File: src/rtl/pc_predictor_if.sv
// Fetch/resolve bundle between the fetcher, the branch-resolution path and
// the next-PC generator.
interface pc_predictor_if #(
  parameter int DATA_W = 32,
  parameter int CNT_W  = 16
);
  logic              ena;
  logic              in_fetcher_ena;
  logic [DATA_W-1:0] in_last_pc;
  logic [DATA_W-1:0] in_last_inst;
  logic [DATA_W-1:0] out_next_pc;
  logic              out_next_taken;
  logic [DATA_W-1:0] out_rollback_pc;
  logic              out_rollback;
  logic              in_misbranch;
  logic              in_update_valid;
  logic              in_forwarding_branch_taken;
  logic [DATA_W-1:0] in_forwarding_branch_pc;
  logic [DATA_W-1:0] in_forwarding_correct_address;
  logic [CNT_W-1:0]  out_mispredict_cnt;

  modport master (
    output ena, in_fetcher_ena, in_last_pc, in_last_inst,
    output in_misbranch, in_update_valid, in_forwarding_branch_taken,
    output in_forwarding_branch_pc, in_forwarding_correct_address,
    input  out_next_pc, out_next_taken, out_rollback_pc, out_rollback,
    input  out_mispredict_cnt
  );

  modport slave (
    input  ena, in_fetcher_ena, in_last_pc, in_last_inst,
    input  in_misbranch, in_update_valid, in_forwarding_branch_taken,
    input  in_forwarding_branch_pc, in_forwarding_correct_address,
    output out_next_pc, out_next_taken, out_rollback_pc, out_rollback,
    output out_mispredict_cnt
  );
endinterface

File: src/rtl/pc_predictor.sv
// Next-PC generator with a bimodal table of saturating counters, trained by
// resolved branches and overridden by misbranch redirects.
module pc_predictor #(
  parameter int              DATA_W    = 32,
  parameter int              IDX_BITS  = 6,
  parameter int              CNT_BITS  = 2,
  parameter int              PRED_MODE = 1,
  parameter logic [DATA_W-1:0] RESET_PC = '0,
  parameter int              CNT_W     = 16
) (
  input  logic clk,
  input  logic rst,
  pc_predictor_if.slave bus
);
  localparam int ENTRIES = 1 << IDX_BITS;
  localparam logic [CNT_BITS-1:0] CNT_INIT = CNT_BITS'((1 << (CNT_BITS - 1)) - 1);
  localparam logic [CNT_BITS-1:0] CNT_MAX  = {CNT_BITS{1'b1}};
  localparam logic [6:0] OP_BRANCH = 7'b1100011;
  localparam logic [6:0] OP_JAL    = 7'b1101111;

  logic [CNT_BITS-1:0] cnt_table [ENTRIES];
  logic [DATA_W-1:0]   next_pc_reg, next_pc_next;
  logic [CNT_W-1:0]    mis_cnt_reg, mis_cnt_next;

  logic [6:0]          opcode;
  logic [DATA_W-1:0]   b_imm, j_imm, pc_plus4;
  logic [IDX_BITS-1:0] lookup_idx, update_idx;
  logic                pred_taken;

  assign opcode     = bus.in_last_inst[6:0];
  assign b_imm      = {{(DATA_W-13){bus.in_last_inst[31]}}, bus.in_last_inst[31],
                       bus.in_last_inst[7], bus.in_last_inst[30:25],
                       bus.in_last_inst[11:8], 1'b0};
  assign j_imm      = {{(DATA_W-21){bus.in_last_inst[31]}}, bus.in_last_inst[31],
                       bus.in_last_inst[19:12], bus.in_last_inst[20],
                       bus.in_last_inst[30:25], bus.in_last_inst[24:21], 1'b0};
  assign pc_plus4   = bus.in_last_pc + DATA_W'(4);
  assign lookup_idx = bus.in_last_pc[IDX_BITS+1:2];
  assign update_idx = bus.in_forwarding_branch_pc[IDX_BITS+1:2];
  assign pred_taken = (PRED_MODE == 1) && cnt_table[lookup_idx][CNT_BITS-1];

  // Each entry is its own register so the whole table clears in one reset cycle.
  generate
    for (genvar gi = 0; gi < ENTRIES; gi++) begin : g_entry
      logic [CNT_BITS-1:0] cnt_reg;
      always_ff @(posedge clk) begin
        if (rst) begin
          cnt_reg <= CNT_INIT;
        end else if (bus.ena && bus.in_update_valid && update_idx == IDX_BITS'(gi)) begin
          if (bus.in_forwarding_branch_taken) begin
            if (cnt_reg != CNT_MAX) cnt_reg <= cnt_reg + 1'b1;
          end else begin
            if (cnt_reg != '0) cnt_reg <= cnt_reg - 1'b1;
          end
        end
      end
      assign cnt_table[gi] = cnt_reg;
    end
  endgenerate

  always_comb begin
    next_pc_next = next_pc_reg;
    if (bus.ena) begin
      if (bus.in_misbranch) begin
        next_pc_next = bus.in_forwarding_correct_address;
      end else if (bus.in_fetcher_ena) begin
        case (opcode)
          OP_JAL:    next_pc_next = bus.in_last_pc + j_imm;
          OP_BRANCH: next_pc_next = pred_taken ? bus.in_last_pc + b_imm : pc_plus4;
          default:   next_pc_next = pc_plus4;
        endcase
      end
    end
  end

  always_comb begin
    mis_cnt_next = mis_cnt_reg;
    if (bus.ena && bus.in_misbranch && mis_cnt_reg != {CNT_W{1'b1}})
      mis_cnt_next = mis_cnt_reg + 1'b1;
  end

  always_ff @(posedge clk) begin
    if (rst) begin
      next_pc_reg <= RESET_PC;
      mis_cnt_reg <= '0;
    end else begin
      next_pc_reg <= next_pc_next;
      mis_cnt_reg <= mis_cnt_next;
    end
  end

  assign bus.out_next_pc        = next_pc_reg;
  assign bus.out_next_taken     = (opcode == OP_BRANCH) && pred_taken;
  assign bus.out_rollback_pc    = bus.in_forwarding_correct_address;
  assign bus.out_rollback       = bus.in_misbranch;
  assign bus.out_mispredict_cnt = mis_cnt_reg;

  // Only the index bits of the resolved-branch PC select a counter.
  logic unused_pc_bits;
  assign unused_pc_bits = ^{bus.in_forwarding_branch_pc[DATA_W-1:IDX_BITS+2],
                            bus.in_forwarding_branch_pc[1:0]};
endmodule

File: src/flat_wrapper.sv
// flat-port wrapper written by rule: the top's interface ports become plain ports
module pc_predictor_flat 
#(
  parameter int              DATA_W    = 32,
  parameter int              IDX_BITS  = 6,
  parameter int              CNT_BITS  = 2,
  parameter int              PRED_MODE = 1,
  parameter logic [DATA_W-1:0] RESET_PC = '0,
  parameter int              CNT_W     = 16
)
  (clk, rst, bus_ena, bus_in_fetcher_ena, bus_in_last_pc, bus_in_last_inst, bus_in_misbranch, bus_in_update_valid, bus_in_forwarding_branch_taken, bus_in_forwarding_branch_pc, bus_in_forwarding_correct_address, bus_out_next_pc, bus_out_next_taken, bus_out_rollback_pc, bus_out_rollback, bus_out_mispredict_cnt);
  pc_predictor_if #(.DATA_W(DATA_W), .CNT_W(CNT_W)) bus_i ();
  input  logic clk;
  input  logic rst;
  input wire logic [$bits(bus_i.ena)-1:0] bus_ena;
  input wire logic [$bits(bus_i.in_fetcher_ena)-1:0] bus_in_fetcher_ena;
  input wire logic [$bits(bus_i.in_last_pc)-1:0] bus_in_last_pc;
  input wire logic [$bits(bus_i.in_last_inst)-1:0] bus_in_last_inst;
  input wire logic [$bits(bus_i.in_misbranch)-1:0] bus_in_misbranch;
  input wire logic [$bits(bus_i.in_update_valid)-1:0] bus_in_update_valid;
  input wire logic [$bits(bus_i.in_forwarding_branch_taken)-1:0] bus_in_forwarding_branch_taken;
  input wire logic [$bits(bus_i.in_forwarding_branch_pc)-1:0] bus_in_forwarding_branch_pc;
  input wire logic [$bits(bus_i.in_forwarding_correct_address)-1:0] bus_in_forwarding_correct_address;
  output wire logic [$bits(bus_i.out_next_pc)-1:0] bus_out_next_pc;
  output wire logic [$bits(bus_i.out_next_taken)-1:0] bus_out_next_taken;
  output wire logic [$bits(bus_i.out_rollback_pc)-1:0] bus_out_rollback_pc;
  output wire logic [$bits(bus_i.out_rollback)-1:0] bus_out_rollback;
  output wire logic [$bits(bus_i.out_mispredict_cnt)-1:0] bus_out_mispredict_cnt;
  assign bus_i.ena = bus_ena;
  assign bus_i.in_fetcher_ena = bus_in_fetcher_ena;
  assign bus_i.in_last_pc = bus_in_last_pc;
  assign bus_i.in_last_inst = bus_in_last_inst;
  assign bus_i.in_misbranch = bus_in_misbranch;
  assign bus_i.in_update_valid = bus_in_update_valid;
  assign bus_i.in_forwarding_branch_taken = bus_in_forwarding_branch_taken;
  assign bus_i.in_forwarding_branch_pc = bus_in_forwarding_branch_pc;
  assign bus_i.in_forwarding_correct_address = bus_in_forwarding_correct_address;
  assign bus_out_next_pc = bus_i.out_next_pc;
  assign bus_out_next_taken = bus_i.out_next_taken;
  assign bus_out_rollback_pc = bus_i.out_rollback_pc;
  assign bus_out_rollback = bus_i.out_rollback;
  assign bus_out_mispredict_cnt = bus_i.out_mispredict_cnt;
  pc_predictor #(.DATA_W(DATA_W), .IDX_BITS(IDX_BITS), .CNT_BITS(CNT_BITS), .PRED_MODE(PRED_MODE), .RESET_PC(RESET_PC), .CNT_W(CNT_W)) u_core (.clk(clk), .rst(rst), .bus(bus_i));
endmodule
File: config.mk
export PLATFORM = ihp-sg13g2
export DESIGN_NAME = pc_predictor_flat
export DESIGN_NICKNAME = d
export VERILOG_FILES = /design/src/rtl/pc_predictor_if.sv /design/src/rtl/pc_predictor.sv /design/src/flat_wrapper.sv
export SDC_FILE = /design/constraint.sdc
export NUM_CORES = 1
export LEC_CHECK = 0
export BUFFER_PORTS_ARGS = -buffer_cell sg13g2_buf_2
export CELL_PAD_IN_SITES_DETAIL_PLACEMENT = 0
export CELL_PAD_IN_SITES_GLOBAL_PLACEMENT = 1
export CORE_AREA = 22 22 197 331
export CTS_BUF_LIST = sg13g2_buf_2
export DETAILED_ROUTE_END_ITERATION = 7
export DIE_AREA = 0 0 219 353
export PLACE_DENSITY = 0.87
export SYNTH_ARGS = -nofsm -noshare
export SYNTH_HDL_FRONTEND = slang
export SYNTH_SLANG_ARGS = --single-unit
File: constraint.sdc
create_clock -name clk -period 5.85 [get_ports clk]
set_input_delay 1.17 -clock clk [delete_from_list [all_inputs] [get_ports clk]]
set_output_delay 1.17 -clock clk [all_outputs]
set_load 0.01 [all_outputs]
; Word level (Yosys, flattened, before mapping)
; Cells that the tools add are included.
[op_classes]
addsub = 132
magnitude_cmp = 1
eq_ne = 194
mux = 199
bitwise_logic = 1
n_reduce_logical = 263
[op_table]
columns = op, n
row1 = 2-bit 2-to-1 mux, 194
row2 = 2-bit nonzero test, 129
row3 = "6-bit == test, second input constant", 32
row4 = 3-bit AND reduction, 64
row5 = "2-bit by 1-bit adder with 2-bit output, second input constant", 64
row6 = "2-bit by 1-bit inequality test with 1-bit output, second input constant", 64
row7 = "2-bit inequality test, second input constant", 64
row8 = "2-bit by 1-bit subtractor with 2-bit output, second input constant", 64
row9 = "6-bit by 5-bit == test with 1-bit output, second input constant", 16
row10 = 32-bit 2-to-1 mux, 3
row11 = 1-bit logical AND, 68
row12 = 32-bit adder, 2
row13 = 32-bit case mux with 2 select lines, 1
row14 = "6-bit by 4-bit == test with 1-bit output, second input constant", 8
row15 = "32-bit by 3-bit adder with 32-bit output, second input constant", 1
row16 = "6-bit by 3-bit == test with 1-bit output, second input constant", 4
row17 = "16-bit by 1-bit adder with 16-bit output, second input constant", 1
row18 = "16-bit inequality test, second input constant", 1
row19 = "7-bit == test, second input constant", 2
row20 = 2-bit binary-select mux with 6-bit select, 1
row21 = "6-bit by 2-bit == test with 1-bit output, second input constant", 2
row22 = "7-bit greater-or-equal comparator, second input constant", 1
row23 = 6-bit NOT with 7-bit output, 1
row24 = "6-bit by 1-bit == test with 1-bit output, second input constant", 1
row25 = other kinds (2), 2
[totals]
regBits = 176
in_bits = 135
output_inout_bits = 82
wordCells = 856

; Depth between registers and ports, before layout
; Gate-level depths: netlist (run 1).
[logic_depth]
ltp_word = 8
depth_mapped = 17

; Worst setup path after synthesis (run 1)
; OpenSTA, ideal clock, no wires.
[synth_timing]
path_kind = input to output
startpoint = input port bus_in_last_pc[2]
endpoint = output port bus_out_next_taken
arrival_ns = 2.542
setup_slack_ns = 2.138
stages = 12
path_cell_list = buf_8 > buf_4 > mux4_1 > mux4_1 > mux2_1 > mux2_1 > buf_2 > nand2_1 > buf_4 > inv_2 > buf_4 > buf_4
[synth_via]
elab_chain_len = 5
[synth_lines]
columns = element, line
row1 = from (decl), flat_wrapper.sv:17  ; input wire logic [$bits(bus_i.in_last_pc)-1:0] bus_in_last_pc;
row2 = 6-bit NOT with 7-bit output (not written as such), pc_predictor.sv:40  ; assign pred_taken = (PRED_MODE == 1) && cnt_table[lookup_idx][CNT_BITS-1];
row3 = 2-bit binary-select mux with 6-bit select, pc_predictor.sv:40
row4 = 2-bit 2-to-1 mux (not written as such) (2 in a row), pc_predictor.sv:40
row5 = 1-bit logical AND, pc_predictor.sv:93  ; assign bus.out_next_taken = (opcode == OP_BRANCH) && pred_taken;
row6 = to (decl), flat_wrapper.sv:25  ; output wire logic [$bits(bus_i.out_next_taken)-1:0] bus_out_next_taken;
; No other way between the ends. The select of a mux whose other input is x is not followed.

; Worst setup path after layout (run 1)
; Same ends and word-level chain as after synthesis.

==> impl_metrics.json, run 1 <==
{
  "hp-class": "flop to flop",
  "maxSlewHeadroom": 0.755,
  "synth_area_um2": 26400,
  "synth_top_area_share": 0.327,
  "required_ps": 4680,
  "wl_mm": 63.8,
  "drv_cap": 0,
  "grt_pass1_wl_mm": 96.7,
  "worstSetupEndpointType": "output port",
  "grt_pass1_vias": 13800,
  "fin_crit_ps": 4320,
  "place_congestion": 0.624,
  "num_rows": 81,
  "ant_nets": 0,
  "placed_cells": 2213,
  "synthTopCellsByCount": "o21ai_1, buf_1, nor2_1, a21oi_1, dfrbpq_1",
  "area_growth_syn_to_layout_pct": 7.94,
  "finalMaxSlewViolations": 0,
  "violations": "fanout limit",
  "htreeDepth": 5,
  "coreArea_um2": 53500,
  "cts.path.max_buffers": 3,
  "drc": 0,
  "power.density_nw_per_um2": 89.9,
  "hold_violations": 0,
  "clock-sinks": 176,
  "viasPerCell": 6.39,
  "rsz0062_at_grt": "false",
  "initial_utilization": 0.494,
  "synth.area.mux_share": 0.0599,
  "die_h_um": 353,
  "drtIter0Drc": 1042,
  "die_w_um": 219,
  "cts.repair.resized": 0,
  "track_usage": 0.108,
  "avgSynthCellArea_um2": 13.3,
  "start_kind": "input pin",
  "metal4RoutedLength_mm": 4.68,
  "vias": 14600,
  "cts_setup_buffers": 0,
  "ys_warn_count": 1,
  "dieArea_um2": 77300,
  "reg2regPathDepth": 14,
  "cp_data_arrival_time_ps": 3150,
  "vdd_drop_max_uv": 2400,
  "clock_skew_ps": 25.2,
  "tightest_slew_ps": 613,
  "post-dp-hpwl_mm": 51.9,
  "ys_types": 36,
  "stdcell_count": 2278,
  "ctsHoldBuffers": 0,
  "yosysSeqAreaShare": 0.327,
  "root_buffer": "buf_2",
  "tns_ps": 0,
  "synth_cells": 1992,
  "synth_ff_type": "dfrbpq_1",
  "grt_overflow": 0,
  "slowest_stage": "buf_1",
  "drv_fanout": 1,
  "worst_hold_slack_ps": 310,
  "drtPass1Iterations": 5,
  "io_buffers": 190,
  "synth_compound_area_frac": 0.213,
  "setup_violations": 0,
  "tap_cells": 0,
  "metal3WireLength_mm": 23.8,
  "yosysMostFrequentCell": "o21ai_1",
  "synth_seq_cells": 176,
  "holdPathStages": 2,
  "worstPathCellList": "buf_2, buf_1, buf_1, mux4_1, mux4_1, mux2_1, mux2_1, nand2_1, inv_2, buf_2",
  "yosys.area_share.simple": 0.246,
  "clk_pin_slew_ps": 80,
  "synth_xor_area_frac": 0.0550,
  "avgRoutedWirePerCell_um": 28.0,
  "slowest_delay_ps": 370,
  "layout-drive-gt1-share": 0.110,
  "synth_area_leaders": "dfrbpq_1, o21ai_1, a21oi_1",
  "worstSetupPathType": "input pin to output port",
  "grt_start_max_net_pins": 17,
  "nets": 2399,
  "cts_tree": "done",
  "diodes": 0,
  "antenna_found_initial": 0,
  "worst-path-max-fanout": 8,
  "status": "finished with violations",
  "clk_latency_ps": 500,
  "largest_reg_flops": 128,
  "cts_buffers": 49,
  "leakagePower_nw": 1650,
  "ios": 217,
  "routedLengthmetal2_mm": 35.3,
  "synth_top_area_cell": "dfrbpq_1",
  "synth_comb_area_leader": "simple AND/OR/NAND/NOR gates",
  "fmax_mhz": 231,
  "post-route-period-util": 0.739
}
[power by group]
part	switching (mW)	internal [mW]
combinational	0.237	0.175
sequential	0.0352	1.62
clock	0.317	0.175
[layout make-up]
class                           instances  area, µm²
Tie cell                              176       1280
Inverter                               37        203
Timing Repair Buffer                  328       2730
Clock inverter                         16       87.1
Fill cell                            3220      25000
Multi-Input combinational cell       1496      15100
Clock buffer                           49        445
Sequential cell                       176       8620
[logic make-up after synthesis]
kind of cell / Yosys count
buf+inv: 319
mux: 64
compound gates: 569
other cells: 1
flops: 176
xor+xnor: 100
simple gates: 763
[final timing paths]
check                                                    from                    endpoint  slack, ps
worst max-delay path                        bus_in_last_pc[2]          bus_out_next_taken       1530
worst min register to register      u_core.bus.out_next_pc[1]   u_core.bus.out_next_pc[1]        310
worst max register to register  u_core.g_entry[17].cnt_reg[1]  u_core.bus.out_next_pc[11]       3300
worst min-delay path                u_core.bus.out_next_pc[1]   u_core.bus.out_next_pc[1]        310
[per-stage QoR]
step | total power [mW] | setup slack (ps) | util | cell area (µm²)
after floorplan | 1.99 | 2140 | - | 27700
after global placement | 2.09 | 1550 | 0.523 | 28000
after detailed placement | 2.10 | 1500 | 0.523 | 28000
after CTS | 2.57 | 1510 | 0.533 | 28500
after global routing | 2.67 | 1410 | 0.533 | 28500
final | 2.56 | 1530 | 0.533 | 28500
[cells in the final DEF (no fill, tap or decap), drive strengths merged]
master  netlist  final
buf         282    377
a22oi        46     46
inv          37     53
a21o         45     45
dfrbpq      176    176
nor2        228    228
a21oi       198    198
nor4         14     14
xnor2        76     76
nor3         41     41
and3         11     11
nand2       128    128
nand4        18     18
xor2         24     24
nand3b        8      8
mux2         43     43
tiehi         1    176
and2         52     52
or3           3      3
mux4         21     21
nand3        47     47
and4          3      3
nor2b        24     24
a221oi       35     35
or2          65     65
or4           4      4
o21ai       245    245
nand2b      117    117
[critical path: cells and delay by family]
family | cells | cell delay, ps
mux | 4 | 830
buf+inv | 5 | 1020
simple gates | 1 | 120
[routing by layer]
layer   share of wire  track usage
Metal5        0.00014            0
Metal3           0.37        0.140
Metal4          0.073      0.00863
Metal2           0.55        0.303
No activity file was read; power rests on OpenSTA's default activity.
==> run 2: changes to the inputs <==
- CORE_AREA: 22 22 197 331 -> 22 22 213 358
- DIE_AREA: 0 0 219 353 -> 0 0 235 380
- PLACE_DENSITY: 0.87 -> 0.78
- clock period: 5.85 -> 3.9 ns (I/O delays scaled with it)
==> run 2 against run 1 <==
Highest routed layer unchanged. Die area is 16% higher. Register-to-register slack got worse by 1700 ps. Critical path type unchanged. Critical endpoint unchanged. The run still ends with fanout limit unresolved. Via count grew 0.66%.
==> impl_metrics.json, run 2 (synthesized netlist as in run 1, its figures left out) <==
{
  "status": "finished with violations",
  "violations": "fanout limit",
  "place_congestion": 0.564,
  "worstSetupPathType": "input pin to output port",
  "start_kind": "input pin",
  "post-route-period-util": 0.787,
  "vias": 14700,
  "tns_ps": 0,
  "cts.repair.resized": 0,
  "worstSetupEndpointType": "output port",
  "fmax_mhz": 326,
  "clock-sinks": 176,
  "die_w_um": 235,
  "slowest_stage": "mux4_1",
  "worst-path-max-fanout": 8,
  "num_rows": 88,
  "track_usage": 0.0978,
  "post-dp-hpwl_mm": 55.2,
  "nets": 2413,
  "ctsHoldBuffers": 0,
  "crit_buf_inv": 4,
  "vdd_drop_max_uv": 2260,
  "cp_data_arrival_time_ps": 2290,
  "diodes": 0,
  "grt_pass1_wl_mm": 99.5,
  "rrSetupSlack_ps": 1630,
  "tightest_slew_ps": 622,
  "grt_pass1_vias": 13800,
  "fin_crit_ps": 3070,
  "setup_slack_ps": 830,
  "mostFrequentLayoutCells": "o21ai_1, buf_2, nor2_1",
  "io_buffers": 190,
  "leakagePower_nw": 2250,
  "slowest_delay_ps": 340,
  "clk_latency_ps": 500,
  "drv_cap": 0,
  "cts_tree": "done",
  "initial_utilization": 0.417,
  "required_ps": 3120,
  "maxSlewHeadroom": 0.752,
  "coreArea_um2": 63400,
  "hp-class": "flop to flop",
  "finalMaxSlewViolations": 0,
  "rsz0062_at_grt": "false",
  "drtPass1Iterations": 5,
  "avgRoutedWirePerCell_um": 29.4,
  "cp_top_family": "multiplexers",
  "cts_buffers": 49,
  "power.density_nw_per_um2": 135,
  "cts.path.max_buffers": 3,
  "layout_commonest_cell": "o21ai_1",
  "pre_cts_slack_ps": 601,
  "layout-drive-gt1-share": 0.111,
  "largest_reg_flops": 128,
  "worst_hold_slack_ps": 300,
  "ant_nets": 0,
  "area_growth_syn_to_layout_pct": 8.36,
  "worstPathCellList": "buf_2, buf_1, mux4_1, mux4_1, mux2_1, mux2_1, nand2_1, inv_2, buf_2",
  "viasPerCell": 6.39,
  "fillers": 4060,
  "wl_mm": 67.3,
  "drtIter0Drc": 946,
  "placed_area_um2": 28100,
  "cts_setup_buffers": 0,
  "hold_violations": 0,
  "clk_pin_slew_ps": 90,
  "stdcell_area_um2": 28600,
  "drv_fanout": 1,
  "grt_overflow": 0,
  "dieArea_um2": 89300,
  "root_buffer": "buf_2",
  "grt_start_max_net_pins": 17,
  "antenna_found_initial": 0,
  "drc": 0,
  "clock_skew_ps": 29.8,
  "tap_cells": 0,
  "htreeDepth": 5,
  "setup_violations": 0,
  "die_h_um": 380,
  "ios": 217
}
==> run 2: through the flow <==
step / util / instances / power (mW)
2_1_floorplan: - / 2167 / 2.99
3_3_place_gp: 0.443 / 2227 / 3.14
3_5_place_dp: 0.443 / 2227 / 3.16
4_1_cts: 0.451 / 2292 / 3.88
5_1_grt: 0.451 / 2292 / 4.03
6_report: 0.451 / 2292 / 3.86
==> run 2: worst paths after layout <==
check | start | to | cells past startpoint
min | u_core.g_entry[36].cnt_reg[0] | u_core.g_entry[36].cnt_reg[1] | 2
max | bus_in_last_pc[2] | bus_out_next_taken | 9
min reg2reg | u_core.g_entry[36].cnt_reg[0] | u_core.g_entry[36].cnt_reg[1] | 2
max reg2reg | u_core.g_entry[18].cnt_reg[1] | u_core.bus.out_next_pc[2] | 13
==> run 2: area by class of cell <==
| type | count | area [µm²] | share of cell area |
|---|---|---|---|
| clock buffer | 49 | 445 | 0.0155 |
| sequential | 176 | 8620 | 0.301 |
| tie | 176 | 1280 | 0.0446 |
| inverter | 37 | 203 | 0.00710 |
| clock inverter | 16 | 87.1 | 0.00304 |
| multi-input combinational | 1496 | 15100 | 0.529 |
| timing repair buffer | 342 | 2840 | 0.0991 |
==> run 2: tightest hold or removal path: stages, from the launching register on <==
cell	delay, ps
dfrbpq_1	210
nand2b_1	40
a21oi_1	50
==> run 2: layer usage <==
metal / wire length (µm) / track usage / vias up
Metal5: 68 / 0 / -
Metal4: 4980 / 0.00822 / 6
Metal3: 25600 / 0.128 / 599
Metal2: 36600 / 0.272 / 6761
Metal1: - / - / 7287
==> run 2: power breakdown <==
group / internal, mW / switching (mW)
Combinational: 0.266 / 0.365
Clock: 0.263 / 0.478
Sequential: 2.43 / 0.0527
==> run 3: changes to the inputs <==
- clock period: 3.9 -> 2.7 ns (I/O delays scaled with it)
==> run 3 against run 2 <==
The run still ends with fanout limit unresolved. Non-clock buffer count grew 60. Global-route usage is essentially flat. First-iteration DRC count grew 8.9%. Routed wire length grew 0.36%. Largest cell class unchanged.
==> impl_metrics.json, run 3 (synthesized netlist as in run 1, its figures left out) <==
{
  "root_buffer": "buf_2",
  "fin_util": 0.462,
  "place_congestion": 0.557,
  "cp_data_arrival_time_ps": 2010,
  "die_h_um": 380,
  "worstSetupPathType": "input pin to output port",
  "fin_crit_ps": 2550,
  "grt_pass1_vias": 13900,
  "drc": 0,
  "cts.path.max_buffers": 3,
  "viasPerCell": 6.32,
  "setup_violations": 0,
  "tap_cells": 0,
  "grt_start_max_net_pins": 17,
  "rsz0062_at_grt": "false",
  "setup_slack_ps": 148,
  "num_rows": 88,
  "drtIter0Drc": 1030,
  "routedLengthmetal2_mm": 37.0,
  "placed_area_um2": 28700,
  "power.density_nw_per_um2": 192,
  "required_ps": 2160,
  "crit_start": "bus_in_last_pc[3]",
  "vias": 14900,
  "finalMaxSlewViolations": 0,
  "status": "finished with violations",
  "tightest_slew_ps": 583,
  "reg2reg_from": "u_core.g_entry[18].cnt_reg[1]",
  "die_w_um": 235,
  "coreArea_um2": 63400,
  "leakagePower_nw": 2220,
  "clk_latency_ps": 500,
  "fmax_mhz": 392,
  "io_buffers": 190,
  "grt_pass1_wl_mm": 99.7,
  "cts_tree": "done",
  "pre_cts_slack_ps": -69.1,
  "initial_utilization": 0.417,
  "grt_overflow": 0,
  "ant_nets": 0,
  "track_usage": 0.0977,
  "min_from": "rst",
  "area_growth_syn_to_layout_pct": 10.8,
  "avgRoutedWirePerCell_um": 28.7,
  "worstSetupEndpointType": "output port",
  "worst-path-max-fanout": 8,
  "clock-sinks": 176,
  "mostFrequentLayoutCells": "buf_2, o21ai_1, nor2_1",
  "metal3WireLength_mm": 25.9,
  "fillers": 4038,
  "layout_commonest_cell": "buf_2",
  "diodes": 0,
  "dieArea_um2": 89300,
  "drv_fanout": 1,
  "ctsHoldBuffers": 0,
  "hold_violations": 0,
  "drtPass1Iterations": 7,
  "cts_buffers": 49,
  "vdd_drop_max_uv": 3390,
  "metal4RoutedLength_mm": 4.67,
  "htreeDepth": 5,
  "nets": 2473,
  "clk_pin_slew_ps": 80,
  "wl_mm": 67.6,
  "post-dp-hpwl_mm": 55.8,
  "ios": 217,
  "post-route-period-util": 0.945,
  "cts_setup_buffers": 0,
  "power_mw": 5.61,
  "violations": "fanout limit",
  "layout-drive-gt1-share": 0.120,
  "hp-class": "input pin to flop",
  "drv_cap": 0,
  "clock_skew_ps": 31.1,
  "antenna_found_initial": 0,
  "maxSlewHeadroom": 0.768,
  "start_kind": "input pin",
  "largest_reg_flops": 128,
  "stdcell_area_um2": 29300
}
## run 3: worst paths after layout
check | endpoint | slack (ps) | depth (start not counted)
setup / recovery | bus_out_next_taken | 150 | 11
hold / removal | u_core.bus.out_next_pc[2] | 230 | 2
setup reg to reg | u_core.bus.out_next_pc[16] | 700 | 12
hold reg to reg | u_core.bus.out_next_pc[2] | 310 | 2
## run 3: what timing repair did
action / in CTS / in global routing
endpoints found under the hold margin: 0 / 0
setup endpoints to repair: 0 / 1
resized for setup: 0 / 4
## run 3: report_power, final
group / internal [mW] / total [mW] / switching [mW]
combinational: 0.412 / 0.946 / 0.534
sequential: 3.51 / 3.59 / 0.0766
clock: 0.380 / 1.07 / 0.688
total: 4.30 / 5.61 / 1.30
## run 3: stage by stage
step           TNS, ps  cells  hold WS, ps
2_1_floorplan        0   2167          289
3_3_place_gp      -103   2287          286
3_5_place_dp      -116   2287          291
4_1_cts              0   2352          185
5_1_grt              0   2352          110
6_report             0   2352          232
## run 3: area by class of cell
| type | instances | area, µm² | share of cell area |
|---|---|---|---|
| repair buffers | 402 | 3490 | 0.119 |
| inverters | 37 | 203 | 0.00694 |
| clock buffers | 49 | 445 | 0.0152 |
| clock inverters | 16 | 87.1 | 0.00298 |
| flip-flops and latches | 176 | 8620 | 0.295 |
| tie cells | 176 | 1280 | 0.0436 |
| multi-input cells | 1496 | 15100 | 0.517 |
## run 3: layer usage
metal   global-route usage  part of all wire
Metal2               0.272              0.55
Metal3               0.130              0.38
Metal4             0.00465             0.069
Metal5                   0           0.00038
## run 3: worst max-delay path, cell delays in order
cell     delay, ps
buf_2          150
buf_8          140
mux4_1         260
mux4_1         210
mux2_1         140
mux2_1         150
nand2_1         70
inv_2           50
buf_8           90
buf_1          100
buf_2          100
